**config.mk**
```make
export PLATFORM = asap7
export DESIGN_NAME = cpu_ctrl
export DESIGN_NICKNAME = d
export VERILOG_FILES = /design/src/rtl/cpu_pkg.sv /design/src/rtl/cpu_ctrl_timer.sv /design/src/rtl/cpu_ctrl.sv
export SDC_FILE = /design/constraint.sdc
export NUM_CORES = 1
export LEC_CHECK = 0
export ABC_AREA = 1
export BUFFER_PORTS_ARGS = -buffer_cell BUFx2_ASAP7_75t_R
export CAP_MARGIN = 10
export CORE_UTILIZATION = 25
export CORNER = BC
export CTS_BUF_LIST = BUFx8_ASAP7_75t_R
export DETAILED_ROUTE_END_ITERATION = 16
export PLACE_DENSITY_LB_ADDON = 0.15
export SLEW_MARGIN = 20
export SYNTH_ARGS = -nofsm -noshare
export SYNTH_HDL_FRONTEND = slang
export SYNTH_SLANG_ARGS = --single-unit
```
**constraint.sdc**
```tcl
# times in ps, capacitances in fF
create_clock -name clk -period 371 [get_ports clk]
set_input_delay 74.2 -clock clk [delete_from_list [all_inputs] [get_ports clk]]
set_output_delay 74.2 -clock clk [all_outputs]
set_load 2 [all_outputs]
```
**src/rtl/cpu_pkg.sv**
```systemverilog
// rtl/cpu_pkg.sv - shared states, opcodes and encodings for the RV32I multicycle controller
package cpu_pkg;

    typedef enum logic [2:0] {
        S_FETCH,
        S_DECODE,
        S_EXEC,
        S_MEM,
        S_WB,
        S_HALT
    } state_t;

    localparam logic [6:0] OP_R      = 7'b0110011;
    localparam logic [6:0] OP_I      = 7'b0010011;
    localparam logic [6:0] OP_LOAD   = 7'b0000011;
    localparam logic [6:0] OP_STORE  = 7'b0100011;
    localparam logic [6:0] OP_BRANCH = 7'b1100011;
    localparam logic [6:0] OP_JAL    = 7'b1101111;
    localparam logic [6:0] OP_SYSTEM = 7'b1110011;

    localparam logic [3:0] ALU_ADD = 4'b0000;
    localparam logic [3:0] ALU_SUB = 4'b1000;

    localparam logic [1:0] PC_PLUS4  = 2'd0;
    localparam logic [1:0] PC_BRANCH = 2'd1;
    localparam logic [1:0] PC_JAL    = 2'd2;

    localparam logic [1:0] WB_ALU = 2'd0;
    localparam logic [1:0] WB_MEM = 2'd1;
    localparam logic [1:0] WB_PC4 = 2'd2;

    localparam logic [1:0] ERR_ECALL   = 2'd0;
    localparam logic [1:0] ERR_ILLEGAL = 2'd1;
    localparam logic [1:0] ERR_TIMEOUT = 2'd2;

    function automatic logic is_exec_op(input logic [6:0] op);
        return (op == OP_R) || (op == OP_I) || (op == OP_LOAD) ||
               (op == OP_STORE) || (op == OP_BRANCH) || (op == OP_JAL);
    endfunction

endpackage

```
**src/rtl/cpu_ctrl_timer.sv**
```systemverilog
// rtl/cpu_ctrl_timer.sv - memory wait counter; expired once TIMEOUT unanswered cycles have elapsed
module cpu_ctrl_timer #(
    parameter int TIMEOUT = 16
) (
    input  logic clk,
    input  logic reset,
    input  logic clear,
    input  logic hold,
    output logic expired
);

    localparam int W = $clog2(TIMEOUT + 1);

    logic [W-1:0] r_cnt;

    always_ff @(posedge clk or negedge reset) begin
        if (!reset) begin
            r_cnt <= '0;
        end else if (clear) begin
            r_cnt <= '0;
        end else if (hold && !expired) begin
            r_cnt <= r_cnt + W'(1);
        end
    end

    assign expired = (r_cnt == W'(TIMEOUT));

endmodule

```
**src/rtl/cpu_ctrl.sv**
```systemverilog
// rtl/cpu_ctrl.sv - multicycle RV32I control FSM driving datapath enables and memory handshakes
module cpu_ctrl
    import cpu_pkg::*;
#(
    parameter int TIMEOUT = 16
) (
    input  logic        clk,
    input  logic        reset,
    input  logic        run,
    input  logic [31:0] instr,
    input  logic        branch_taken,
    input  logic        imem_ready,
    input  logic        dmem_ready,
    output logic        imem_req,
    output logic        MemRead,
    output logic        MemWrite,
    output logic        ir_write,
    output logic        pc_write,
    output logic [1:0]  pc_src,
    output logic        RegWrite,
    output logic        alu_src,
    output logic [3:0]  alu_op,
    output logic [1:0]  wb_sel,
    output logic        halted,
    output logic [1:0]  err
);

    state_t     r_state;
    logic       r_fetch_busy;
    logic       r_halted;
    logic [1:0] r_err;

    logic [6:0] w_op;
    logic [2:0] w_f3;
    logic       w_f7b5;
    logic       w_fetch_phase;
    logic       w_mem_phase;
    logic       w_ready;
    logic       w_expired;
    logic       w_unused;

    assign w_op     = instr[6:0];
    assign w_f3     = instr[14:12];
    assign w_f7b5   = instr[30];
    assign w_unused = ^{instr[31], instr[29:15], instr[11:7]};

    // Once a fetch has been issued it must finish or time out regardless of run.
    assign w_fetch_phase = (r_state == S_FETCH) && (run || r_fetch_busy);
    assign w_mem_phase   = (r_state == S_MEM);
    assign w_ready       = w_fetch_phase ? imem_ready : dmem_ready;

    cpu_ctrl_timer #(.TIMEOUT(TIMEOUT)) u_timer (
        .clk     (clk),
        .reset   (reset),
        .clear   (!(w_fetch_phase || w_mem_phase) || w_ready),
        .hold    ((w_fetch_phase || w_mem_phase) && !w_ready),
        .expired (w_expired)
    );

    always_ff @(posedge clk or negedge reset) begin
        if (!reset) begin
            r_state      <= S_FETCH;
            r_fetch_busy <= 1'b0;
            r_halted     <= 1'b0;
            r_err        <= ERR_ECALL;
        end else begin
            case (r_state)
                S_FETCH: begin
                    if (w_fetch_phase) begin
                        if (imem_ready) begin
                            r_state      <= S_DECODE;
                            r_fetch_busy <= 1'b0;
                        end else if (w_expired) begin
                            r_state      <= S_HALT;
                            r_fetch_busy <= 1'b0;
                            r_halted     <= 1'b1;
                            r_err        <= ERR_TIMEOUT;
                        end else begin
                            r_fetch_busy <= 1'b1;
                        end
                    end
                end
                S_DECODE: begin
                    if (is_exec_op(w_op)) begin
                        r_state <= S_EXEC;
                    end else begin
                        r_state  <= S_HALT;
                        r_halted <= 1'b1;
                        r_err    <= (w_op == OP_SYSTEM) ? ERR_ECALL : ERR_ILLEGAL;
                    end
                end
                S_EXEC: begin
                    if (w_op == OP_LOAD || w_op == OP_STORE)
                        r_state <= S_MEM;
                    else if (w_op == OP_BRANCH)
                        r_state <= S_FETCH;
                    else
                        r_state <= S_WB;
                end
                S_MEM: begin
                    if (dmem_ready) begin
                        r_state <= (w_op == OP_LOAD) ? S_WB : S_FETCH;
                    end else if (w_expired) begin
                        r_state  <= S_HALT;
                        r_halted <= 1'b1;
                        r_err    <= ERR_TIMEOUT;
                    end
                end
                S_WB:    r_state <= S_FETCH;
                S_HALT:  r_state <= S_HALT;
                default: r_state <= S_FETCH;
            endcase
        end
    end

    always_comb begin
        imem_req = 1'b0;
        MemRead  = 1'b0;
        MemWrite = 1'b0;
        ir_write = 1'b0;
        pc_write = 1'b0;
        pc_src   = PC_PLUS4;
        RegWrite = 1'b0;
        alu_src  = 1'b0;
        alu_op   = ALU_ADD;
        wb_sel   = WB_ALU;
        case (r_state)
            S_FETCH: begin
                imem_req = w_fetch_phase && !w_expired;
                ir_write = w_fetch_phase && imem_ready;
                pc_write = w_fetch_phase && imem_ready;
            end
            S_EXEC: begin
                case (w_op)
                    OP_R: alu_op = {w_f7b5, w_f3};
                    OP_I: begin
                        alu_src = 1'b1;
                        alu_op  = {(w_f3 == 3'b101) && w_f7b5, w_f3};
                    end
                    OP_LOAD, OP_STORE: alu_src = 1'b1;
                    OP_BRANCH: begin
                        alu_op   = ALU_SUB;
                        pc_write = branch_taken;
                        pc_src   = PC_BRANCH;
                    end
                    OP_JAL: begin
                        pc_write = 1'b1;
                        pc_src   = PC_JAL;
                    end
                    default: ;
                endcase
            end
            S_MEM: begin
                MemRead  = (w_op == OP_LOAD) && !w_expired;
                MemWrite = (w_op == OP_STORE) && !w_expired;
            end
            S_WB: begin
                RegWrite = 1'b1;
                if (w_op == OP_LOAD)
                    wb_sel = WB_MEM;
                else if (w_op == OP_JAL)
                    wb_sel = WB_PC4;
            end
            default: ;
        endcase
        // Reset must silence run/ready-driven strobes without waiting for a clock.
        if (!reset) begin
            imem_req = 1'b0;
            ir_write = 1'b0;
            pc_write = 1'b0;
        end
    end

    assign halted = r_halted;
    assign err    = r_err;

endmodule

```
==> results.txt, run 1 <==
----------------------------------------------------
[Drt]
  Detailed-route wire length per cell ... around 1.4 µm
  Detailed-routing iteration count for the pre-antenna-repair pass ... 3
  Routed length on M4 ... 26 µm
  Post-DR vias/cell ... 5.18
  WL M3 ... roughly 150 µm
  Iteration-0 DRC Markers ... 19
  DRC violations left ... 0
  Antenna Violating Nets Remaining ... 0
  Via Count ... 1,274
  Wire length on M2 ... between 100 and 150 µm
  Detailed Route WL ... 344 µm

[GRT]
  Total global routing track utilization ... 0.0415
  Maximum number of pins on one net before global-route repair ... 16
  GRT overflow ... 0
  Via count of the first global-routing pass ... 1,289
  Global-route wire length before repair ... 578 µm

[Synth]
  Synthesized area divided by synthesized cell count ... around 0.12 µm²
  Most instantiated flip-flop cell in the synthesis netlist ... DFFASRHQNx1_ASAP7_75t_R
  Ys async rst share ... 1.00
  Proportion of netlist area held by the largest area contributor ... 0.262
  Post-synthesis cell type with the largest combined area ... DFFASRHQNx1_ASAP7_75t_R
  Main area contributors after synthesis ... DFFASRHQNx1_ASAP7_75t_R 26%, NAND2x1_ASAP7_75t_R 9.6%, OAI21x1_ASAP7_75t_R 7.4%, NOR2x1_ASAP7_75t_R 7.0%, AND2x2_ASAP7_75t_R 5.5%
  Count of different cell masters after synthesis ... 29
  Number of flip-flops and latches in the synthesized netlist ... 12
  Warnings, synthesis ... 1
  Register area share after synthesis ... 0.262
  Combined area of all synthesized cells ... about 17 µm²
  Post-synthesis instance total ... 140

[Place]
  PortBufs ... 34
  DP Wirelength ... 296 µm
  Global placement routability congestion ... 0.506
  Cell area after placement ... 21.5 µm²

[Final layout]
  Most frequent cells in the layout ... 34 x BUFx2_ASAP7_75t_R, 19 x NAND2x1_ASAP7_75t_R, 17 x INVx1_ASAP7_75t_R
  Final non-filler cell area ... 22.2 µm²
  Final net count ... 225
  Share of layout cells above drive strength 1 ... 0.414
  Post-route core utilization ... 0.332
  ANT cells ... 0
  Commonest non-fill, non-tap cell in the layout ... BUFx2_ASAP7_75t_R
  Number of fill cells ... between 300 and 400
  Area added between synthesis and finish ... 27.9%

[Power]
  Proportion of power drawn by flip-flops and latches ... 0.282
  Power share of the combinational group ... 0.499
  Total net switching power ... 0.132 mW
  Leakage power ... between 10 and 15 nW
  Maximum vdd ir drop ... 2670 µV
  Proportion of power drawn by the clock network ... 0.219
  Internal portion of total power ... 0.173 mW
  Switching power share of the total ... 0.434
  Power Dens Cells ... 13,700 mW/mm²

[Critical path]
  CP Capture Type ... output pin
  Arr. time, crit path ... ~220 ps
  Chain of cells forming the critical path ... INVx3 -> AND3x4 -> AND3x2 -> NAND2x1 -> AOI21x1 -> BUFx2
  Setup Crit Path Kind ... flop to output pin
  Max stage delay cell, worst path ... DFFASRHQNx1_ASAP7_75t_R
  Kind of launch point of the worst setup path ... flop
  Stage delay of the slowest cell on the critical path ... 76 ps
  Largest driver fanout on the critical path ... 7
  Worst Path Required ... a little under 300 ps

[Die]
  Core ar. ... about 67 µm²
  Width of the chip ... 10.3 µm
  Y dimension of the die ... ~10 µm
  Count of standard-cell rows ... 30
  Area enclosed by the die boundary ... 107 µm²
  Top-level I/O count ... 56
  Effective utilization at floorplan ... 0.260

[Timing]
  Fmax ... about 3400 MHz
  Number of max-slew violations in the final report ... 0
  Hold Vio Cnt, Final ... 0
  Normalized max-slew margin ... 0.670
  Min Tclk post-route ... between 200 and 300 ps
  Final worst path period share ... 0.791
  Setup repair after global routing missed its margin ... no
  Final number of setup-violating endpoints ... 0
  Sum of negative setup slack ... 0 ps
  Pin slew with the least headroom to its limit ... 106 ps
  Worst clock skew on the final layout ... 0.772 ps

[Outcome]
  Status ... completed

[Clock network]
  Setup fix buffers added after clock tree synthesis ... 0
  Depth of the CTS H-tree ... 1
  Clock sink count ... 12
  TritonCTS clock tree ... built
  Worst-Skew Late Latency ... 32 ps
  Number of hold buffers added after cts ... 0
  Resized Gates After CTS ... 0
  Clock root buffer ... BUFx8_ASAP7_75t_R
  Deepest clock path buffer count ... 2
  Number of buffers created by CTS ... 3
  Register clock-pin slew on the reported worst setup and hold paths ... 9 ps

[Flow run]
  Max-capacitance violation count ... 0

[Min path]
  Classification of the worst-slack hold path ... flop to flop

----------------------------------------------------
==> cell type report <==
| cell class | count | area, µm² | share of cell area |
|---|---|---|---|
| Sequential cell | 12 | 4.55 | 0.205 |
| Tie cell | 12 | 0.525 | 0.0236 |
| Multi-Input combinational cell | 101 | 11.1 | 0.500 |
| Timing Repair Buffer | 34 | 2.48 | 0.111 |
| Tap cell | 60 | 1.75 | 0.0787 |
| Clock buffer | 4 | 0.700 | 0.0315 |
| Inverter | 23 | 1.11 | 0.0498 |
==> layer usage <==
metal / track usage / share of wire / vias up
M5: 0.0160 / 0.058 / 0
M3: 0.0757 / 0.44 / 49
M2: 0.0902 / 0.42 / 680
M1: - / - / 522
M4: 0.0221 / 0.076 / 23
M6: 0 / 0 / 0
M7: 0 / 0 / -
==> registers in the layout, indices dropped and copies added (netlist names) <==
name	flops
r_state	3
halted	1
err	2
u_timer.r_cnt	5
r_fetch_busy	1
==> metrics by stage <==
stage / worst slack (ps) / hold WS, ps / power, mW / std cells
floorplan: 140 / 38.2 / 0.228 / 151
global placement: 108 / 39.3 / 0.241 / 242
detailed placement: 108 / 39.7 / 0.240 / 242
CTS: 77.3 / 40.0 / 0.309 / 246
global route: 73.7 / 41.3 / 0.319 / 246
finish: 77.4 / 39.5 / 0.305 / 246
==> power by group through the flow <==
stage	clock [mW]	combinational [mW]	sequential, mW
after floorplan	0	0.158	0.0705
after global placement	0	0.153	0.0871
after detailed placement	0	0.153	0.0870
after CTS	0.0684	0.154	0.0863
after global routing	0.0701	0.161	0.0874
final	0.0669	0.152	0.0861
==> synth_stat cells (2+ instances only) <==
cell type / count
NAND3x1_ASAP7_75t_R: 5
BUFx6f_ASAP7_75t_R: 2
AND3x4_ASAP7_75t_R: 3
OR3x1_ASAP7_75t_R: 2
OAI21x1_ASAP7_75t_R: 11
INVx2_ASAP7_75t_R: 5
AND2x2_ASAP7_75t_R: 11
OR4x1_ASAP7_75t_R: 2
AND3x2_ASAP7_75t_R: 5
AOI21x1_ASAP7_75t_R: 4
NAND2x1_ASAP7_75t_R: 19
NOR2x1_ASAP7_75t_R: 14
NAND3x2_ASAP7_75t_R: 2
DFFASRHQNx1_ASAP7_75t_R: 12
AND3x1_ASAP7_75t_R: 9
INVx1_ASAP7_75t_R: 17
NOR2x2_ASAP7_75t_R: 5
==> critical path: cells and delay by family, from the launching register on <==
kind / cells / cell delay [ps]
DFF: 1 / 76
AOI/OAI and AO/OA: 1 / 8
buffers and inverters: 2 / 38
and+or+nand+nor: 3 / 61
==> cells by family after synthesis <==
| logic type | count (synthesis) | synth area share |
|---|---|---|
| compound gates | 18 | 0.117 |
| xor+xnor | 2 | 0.0185 |
| buf+inv | 26 | 0.0956 |
| flops | 12 | 0.262 |
| other cells | 1 | 0.00252 |
| simple gates | 81 | 0.504 |
==> worst paths after layout <==
check,start,slack (ps),cells after the start,endpoint
max,r_state[1]$_DFFE_PN0P_,77,6,pc_write
min,r_fetch_busy$_DFFE_PN0P_,40,1,r_fetch_busy$_DFFE_PN0P_
max reg2reg,r_state[2]$_DFFE_PN0P_,158,7,err[1]$_DFFE_PN0P_
min reg2reg,r_fetch_busy$_DFFE_PN0P_,40,1,r_fetch_busy$_DFFE_PN0P_
max in group asynchronous,reset,314,1,r_state[0]$_DFFE_PN0P_
min in group asynchronous,reset,46,1,r_fetch_busy$_DFFE_PN0P_
(Power assumes the default switching activity.)
==> run 2: changes to the inputs <==
==> constraint.sdc (replaced) <==
# times in ps, capacitances in fF
create_clock -name clk -period 295 [get_ports clk]
set_input_delay 59 -clock clk [delete_from_list [all_inputs] [get_ports clk]]
set_output_delay 59 -clock clk [all_outputs]
set_load 2 [all_outputs]
==> results.txt, run 2 (synthesis results as in run 1) <==
----------------------------------------------------
[Outcome]
  Status ... completed

[Critical path]
  End of the worst register-to-register path ... err[1]$_DFFE_PN0P_
  Start of the worst register-to-register path ... r_state[2]$_DFFE_PN0P_
  Reg2Reg Setup Slack ... 100 ps (-58 ps)
  Chain of cells forming the critical path ... AND2x4 -> AND4x2 -> NOR2x1 -> AOI21x1 -> BUFx2
  CP Capture Type ... output pin
  Kind of launch point of the worst setup path ... flop
  Critical path startpoint ... r_state[2]$_DFFE_PN0P_
  Setup Crit Path Kind ... flop to output pin
  Stage delay of the slowest cell on the critical path ... 71 ps (-4 ps)
  Worst Path Required ... 236 ps (-61 ps)
  Largest driver fanout on the critical path ... 9 (+2)
  Arr. time, crit path ... 198 ps (-21 ps)
  R2R cell count ... 7 (unchanged)
  Max stage delay cell, worst path ... DFFASRHQNx1_ASAP7_75t_R

[Timing]
  Sum of negative setup slack ... 0 ps (unchanged)
  Number of max-slew violations in the final report ... 0 (unchanged)
  Pin slew with the least headroom to its limit ... 76.2 ps (-29.3 ps)
  Min Tclk post-route ... 257 ps
  Fmax ... 3880 MHz
  Worst clock skew on the final layout ... 0.770 ps (-0.00227 ps)
  Normalized max-slew margin ... 0.762 (+0.0917)
  Final worst path period share ... 0.873
  Hold Vio Cnt, Final ... 0 (unchanged)
  Setup repair after global routing missed its margin ... no
  Final number of setup-violating endpoints ... 0 (unchanged)

[Final layout]
  Final net count ... 227 (+0.89%)
  ANT cells ... 0 (unchanged)
  Share of layout cells above drive strength 1 ... 0.420 (+0.00623)
  Count of non-filler cells in the finished layout ... 248 (+0.81%)
  Top reg by flops ... u_timer.r_cnt
  Commonest non-fill, non-tap cell in the layout ... BUFx2_ASAP7_75t_R
  Most frequent cells in the layout ... 34 x BUFx2_ASAP7_75t_R, 19 x NAND2x1_ASAP7_75t_R, 17 x INVx1_ASAP7_75t_R
  Area added between synthesis and finish ... 28.9%
  Max FFs per register ... 5 (unchanged)

[Clock network]
  Depth of the CTS H-tree ... 1 (unchanged)
  Deepest clock path buffer count ... 2 (unchanged)
  Number of buffers created by CTS ... 3 (unchanged)
  Worst-Skew Late Latency ... 32 ps (about the same)
  Clock sink count ... 12 (unchanged)
  Register clock-pin slew on the reported worst setup and hold paths ... 9 ps (about the same)
  Clock root buffer ... BUFx8_ASAP7_75t_R
  TritonCTS clock tree ... built
  Resized Gates After CTS ... 0 (unchanged)
  Setup fix buffers added after clock tree synthesis ... 0 (unchanged)
  Number of hold buffers added after cts ... 0 (unchanged)

[Power]
  Total net switching power ... 0.168 mW (+27%)
  Power Dens Cells ... 17,300 mW/mm² (+26%)
  Proportion of power drawn by the clock network ... 0.216 (-0.003)
  Proportion of power drawn by flip-flops and latches ... 0.266 (-0.016)
  Leakage power ... 12.8 nW (+1.8%)
  Internal portion of total power ... 0.219 mW (+27%)
  Power share of the combinational group ... 0.518 (+0.019)
  Switching power share of the total ... 0.434 (about the same)
  Maximum vdd ir drop ... 3240 µV (+21%)

[Drt]
  DRC violations left ... 0 (unchanged)
  Antenna Violating Nets Remaining ... 0 (unchanged)
  Detailed-routing iteration count for the pre-antenna-repair pass ... 2 (-1)
  Detailed-route wire length per cell ... 1.44 µm (+3.2%)
  Post-DR vias/cell ... 5.39 (+4.1%)
  Via Count ... 1,337 (+4.9%)
  Iteration-0 DRC Markers ... 34 (+15)
  Detailed Route WL ... 358 µm (+4.1%)

[GRT]
  GRT overflow ... 0 (unchanged)
  Global-route wire length before repair ... 599 µm (+3.6%)
  Total global routing track utilization ... 0.0426 (+0.00112)
  Maximum number of pins on one net before global-route repair ... 16 (unchanged)
  Via count of the first global-routing pass ... 1,340 (+4.0%)

[Die]
  Area enclosed by the die boundary ... 107 µm² (unchanged)
  Effective utilization at floorplan ... 0.260 (unchanged)
  Count of standard-cell rows ... 30 (unchanged)
  Y dimension of the die ... 10.3 µm (unchanged)
  Width of the chip ... 10.3 µm (unchanged)
  Top-level I/O count ... 56 (unchanged)
  Core ar. ... 66.9 µm² (unchanged)

[Flow run]
  Max-capacitance violation count ... 0 (unchanged)

[Place]
  Placed cell count ... 244 (+0.83%)
  DP Wirelength ... 305 µm (+2.9%)
  PortBufs ... 34 (unchanged)
  Global placement routability congestion ... 0.507 (+0.24%)

[Min path]
  Classification of the worst-slack hold path ... primary input to asynchronous set/reset pin

----------------------------------------------------
-- run 2: changes by cell type in the layout (fill, tap and decap cells not counted) --
cell	previous run	this run
BUFx3_ASAP7_75t_R	0	2
-- run 2: cell type report --
class / count / area [µm²]
clock buffer: 4 / 0.700
fill: 360 / 44.5
inverter: 23 / 1.11
multi-input combinational: 101 / 11.1
sequential: 12 / 4.55
tap: 60 / 1.75
tie: 12 / 0.525
timing repair buffer: 36 / 2.65
-- run 2: power by group through the flow --
stage | sequential (mW) | combinational, mW | clock, mW
3_5_place_dp | 0.104 | 0.203 | 0
6_report | 0.103 | 0.201 | 0.0837
5_1_grt | 0.104 | 0.211 | 0.0877
3_3_place_gp | 0.104 | 0.201 | 0
2_1_floorplan | 0.0886 | 0.198 | 0
4_1_cts | 0.103 | 0.203 | 0.0858
-- run 2: worst max-delay path by stage --
| stage | endpoint | slack [ps] | depth (start not counted) |
|---|---|---|---|
| finish | pc_write | 38 | 5 |
| global route | pc_write | 32 | 5 |
| CTS | pc_write | 36 | 5 |
| detailed placement | pc_write | 62 | 9 |
| global placement | pc_write | 62 | 9 |
| floorplan | pc_write | 91 | 5 |
-- run 2: critical path: cells and delay by family, from the launching register on --
| kind | cells | cell delay (ps) |
|---|---|---|
| buffers and inverters | 1 | 16 |
| flip-flops | 1 | 71 |
| AO/OA/AOI/OAI | 1 | 9 |
| AND/OR/NAND/NOR | 3 | 68 |
-- run 2: layer usage --
metal | vias up | GRT usage | routed length (µm)
M5 | 0 | 0.0129 | 16
M2 | 725 | 0.0927 | 150
M1 | 526 | - | -
M3 | 65 | 0.0829 | 166
M7 | - | 0 | 0
M4 | 21 | 0.0195 | 25
M6 | 0 | 0 | 0
-- run 2: metrics by stage --
stage	hold slack [ps]	power, mW	area (µm²)	util	worst slack (ps)
6_report	31.5	0.387	22.4	0.335	37.6
5_1_grt	32.7	0.403	22.4	0.335	31.5
4_1_cts	31.5	0.392	22.4	0.335	35.8
3_5_place_dp	40.2	0.307	21.7	0.324	61.9
3_3_place_gp	39.3	0.306	21.7	0.324	62.4
2_1_floorplan	38.2	0.287	17.9	-	91.5
==> run 3: changes to the inputs <==
--- a/config.mk
+++ b/config.mk
@@ -16,4 +16,6 @@
 export SLEW_MARGIN = 20
 export SYNTH_ARGS = -nofsm -noshare
 export SYNTH_HDL_FRONTEND = slang
+export SYNTH_HIERARCHICAL = 1
+export SYNTH_MINIMUM_KEEP_SIZE = 0
 export SYNTH_SLANG_ARGS = --single-unit
==> constraint.sdc (replaced) <==
# times in ps, capacitances in fF
create_clock -name clk -period 295 [get_ports clk]
set_input_delay 88.5 -clock clk [delete_from_list [all_inputs] [get_ports clk]]
set_output_delay 88.5 -clock clk [all_outputs]
set_load 2 [all_outputs]
==> results.txt, run 3 <==
----------------------------------------------------
[Critical path]
  Worst Path Required ... 207 ps (-29 ps)
  End of the worst register-to-register path ... u_timer/r_cnt[1]$_DFFE_PN0P_
  Most frequent CP cell ... NOR2x2_ASAP7_75t_R
  Setup Crit Path Kind ... flop to output pin
  Start of the worst register-to-register path ... r_state[0]$_DFFE_PN0P_
  R2R cell count ... 9 (+2)
  Kind of launch point of the worst setup path ... flop
  Largest driver fanout on the critical path ... 4 (-5)
  Reg2Reg Setup Slack ... 72 ps (-28 ps)
  CP Capture Type ... output pin
  Stage delay of the slowest cell on the critical path ... 50 ps (-21 ps)
  Arr. time, crit path ... 198 ps (about the same)
  Max stage delay cell, worst path ... DFFASRHQNx1_ASAP7_75t_R
  Chain of cells forming the critical path ... INVx4 -> NOR2x2 -> INVx3 -> NOR2x2 -> INVx2 -> AND3x1 -> AND4x1 -> BUFx2

[Clock network]
  TritonCTS clock tree ... built
  Depth of the CTS H-tree ... 1 (unchanged)
  Clock sink count ... 12 (unchanged)
  Number of buffers created by CTS ... 3 (unchanged)
  Clock root buffer ... BUFx8_ASAP7_75t_R
  Deepest clock path buffer count ... 2 (unchanged)
  Register clock-pin slew on the reported worst setup and hold paths ... 10 ps (about the same)
  Number of hold buffers added after cts ... 0 (unchanged)
  Worst-Skew Late Latency ... 33 ps (about the same)

[Synth]
  Most instantiated flip-flop cell in the synthesis netlist ... DFFASRHQNx1_ASAP7_75t_R
  Post-synthesis instance total ... 162 (+16%)
  Synthesized area divided by synthesized cell count ... 0.124 µm² (-0.38%)
  Ys async rst share ... 1.00 (unchanged)
  Register area share after synthesis ... 0.227 (-0.0347)
  Count of different cell masters after synthesis ... 27 (-6.9%)
  Post-synthesis cell type with the largest combined area ... DFFASRHQNx1_ASAP7_75t_R
  Leading cell type by number of instances after synthesis ... INVx1_ASAP7_75t_R
  Cell types with the highest counts after synthesis ... 27 x INVx1_ASAP7_75t_R, 14 x NAND2x1_ASAP7_75t_R, 14 x NOR2x1_ASAP7_75t_R, 12 x DFFASRHQNx1_ASAP7_75t_R, 10 x OAI21x1_ASAP7_75t_R
  Number of flip-flops and latches in the synthesized netlist ... 12 (unchanged)
  Warnings, synthesis ... 33 (+32)
  Combined area of all synthesized cells ... 20.0 µm² (+15%)
  Proportion of netlist area held by the largest area contributor ... 0.227 (-0.0347)
  Main area contributors after synthesis ... DFFASRHQNx1_ASAP7_75t_R 23%, NAND3x1_ASAP7_75t_R 7.2%, NAND2x1_ASAP7_75t_R 6.1%, NOR2x1_ASAP7_75t_R 6.1%, INVx1_ASAP7_75t_R 5.9%

[Power]
  Post-route total power ... 0.440 mW (+14%)
  Power Dens Cells ... 16,500 mW/mm² (-4.7%)
  Leakage power ... 15.7 nW (+23%)
  Maximum vdd ir drop ... 3350 µV (+3.4%)
  Proportion of power drawn by flip-flops and latches ... 0.187 (-0.079)
  Total net switching power ... 0.196 mW (+17%)
  Switching power share of the total ... 0.445 (+0.0112)
  Proportion of power drawn by the clock network ... 0.195 (-0.021)
  Internal portion of total power ... 0.244 mW (+11%)
  Power share of the combinational group ... 0.618 (+0.100)

[Die]
  Effective utilization at floorplan ... 0.260 (+0.000539)
  Width of the chip ... 11.0 µm (+5.9%)
  Y dimension of the die ... 11.0 µm (+5.9%)
  Area enclosed by the die boundary ... 120 µm² (+12%)
  Core ar. ... 77.0 µm² (+15%)
  Top-level I/O count ... 56 (unchanged)
  Count of standard-cell rows ... 32 (+6.7%)

[Final layout]
  ANT cells ... 0 (unchanged)
  Top reg by flops ... u_timer/r_cnt
  Area added between synthesis and finish ... 33.4%
  Share of layout cells above drive strength 1 ... 0.422 (+0.00201)
  Max FFs per register ... 5 (unchanged)
  Most frequent cells in the layout ... 34 x BUFx2_ASAP7_75t_R, 26 x INVx1_ASAP7_75t_R, 18 x BUFx3_ASAP7_75t_R
  Commonest non-fill, non-tap cell in the layout ... BUFx2_ASAP7_75t_R
  Final net count ... 264 (+16%)

[Drt]
  Antenna Violating Nets Remaining ... 0 (unchanged)
  Detailed Route WL ... 425 µm (+19%)
  Detailed-routing iteration count for the pre-antenna-repair pass ... 3 (+1)
  Via Count ... 1,520 (+14%)
  Detailed-route wire length per cell ... 1.47 µm (+1.9%)
  Post-DR vias/cell ... 5.26 (-2.4%)
  DRC violations left ... 0 (unchanged)
  Iteration-0 DRC Markers ... 33 (-2.9%)

[Timing]
  Final number of setup-violating endpoints ... 0 (unchanged)
  Final worst path period share ... 0.970 (+0.0976)
  Sum of negative setup slack ... 0 ps (unchanged)
  Setup repair after global routing missed its margin ... no
  Normalized max-slew margin ... 0.853 (+0.0907)
  Fmax ... 3490 MHz (-10%)
  Pin slew with the least headroom to its limit ... 47.2 ps (-29.0 ps)
  Hold Vio Cnt, Final ... 0 (unchanged)
  Worst clock skew on the final layout ... 1.04 ps (+0.275 ps)
  Min Tclk post-route ... 286 ps (+28.8 ps)
  Number of max-slew violations in the final report ... 0 (unchanged)

[Outcome]
  Status ... completed

[GRT]
  Via count of the first global-routing pass ... 1,496 (+12%)
  Global-route wire length before repair ... 699 µm (+17%)
  Total global routing track utilization ... 0.0448 (+0.00213)
  GRT overflow ... 0 (unchanged)
  Maximum number of pins on one net before global-route repair ... 9 (-7)

[Flow run]
  Max-capacitance violation count ... 0 (unchanged)

[Place]
  DP Wirelength ... 361 µm (+18%)
  Global placement routability congestion ... 0.567 (+12%)
  PortBufs ... 34 (unchanged)

[Min path]
  Endpoint of the worst hold path ... halted$_DFFE_PN0P_
  Classification of the worst-slack hold path ... flop to flop
  Depth of the worst hold-timing path ... 1
  Min-delay src ... halted$_DFFE_PN0P_

----------------------------------------------------
## run 3: cell count changes after synthesis, sizes merged, moves of 2 or more
cell,before,now
AOI21,4,9
INV,23,36
NOR2,19,22
AND4,2,5
NAND3,7,12
AND2,12,5
AND3,17,12
NAND2,20,18
OA21,1,3
NOR3,0,4
## run 3: worst max path at each step
stage	startpoint	to	slack (ps)
floorplan	instr[3]	pc_write	37
global placement	instr[4]	pc_write	10
detailed placement	instr[4]	pc_write	10
CTS	u_timer/r_cnt[3]$_DFFE_PN0P_	MemRead	4
global route	instr[4]	pc_write	2
finish	u_timer/r_cnt[3]$_DFFE_PN0P_	MemRead	9
## run 3: cell families (layout without fill, tap and decap cells)
kind of cell	count (synthesis)	after routing	share of synthesized area
buffers and inverters	40	93	0.122
AO/OA/AOI/OAI	25	25	0.143
other	2	12	0.00437
flip-flops	12	12	0.227
AND/OR/NAND/NOR	83	83	0.504
## run 3: area by class of cell
cell class / count / area, µm²
Multi-Input combinational cell: 108 / 13.0
Tap cell: 64 / 1.87
Fill cell: 416 / 50.3
Clock buffer: 4 / 0.700
Tie cell: 12 / 0.525
Sequential cell: 12 / 4.55
Timing Repair Buffer: 53 / 4.20
Inverter: 36 / 1.87
## run 3: through the flow
stage	hold slack, ps	std cells	utilization	area, µm²	worst slack (ps)
after CTS	38.1	283	0.340	26.2	4.13
after floorplan	35.8	172	-	20.5	36.7
after global placement	37.4	276	0.326	25.1	10.0
after global routing	39.0	289	0.347	26.7	2.02
after detailed placement	37.8	276	0.326	25.1	9.73
final	37.7	289	0.347	26.7	8.78
## run 3: critical path: cells and delay by family (launching register included)
family / cells / cell delay, ps
buffers and inverters: 4 / 46
DFF: 1 / 50
and+or+nand+nor: 4 / 67
## run 3: repair_timing
item | in CTS | in global routing
setup buffers | 3 | 6
setup endpoints to repair | 3 | 3
resized for setup | 2 | 0
## run 3: layer usage
layer | global-route usage | routed length, µm
M3 | 0.0805 | 187
M6 | 0 | 0
M4 | 0.0193 | 31
M5 | 0.0159 | 12
M7 | 0 | 0
M2 | 0.104 | 194
## run 3: power groups by stage
stage	logic, mW	clock network [mW]	registers (mW)
after floorplan	0.238	0	0.0769
after global placement	0.243	0	0.0961
after detailed placement	0.242	0	0.0963
after CTS	0.263	0.0869	0.0864
after global routing	0.286	0.0897	0.0836
final	0.272	0.0858	0.0824
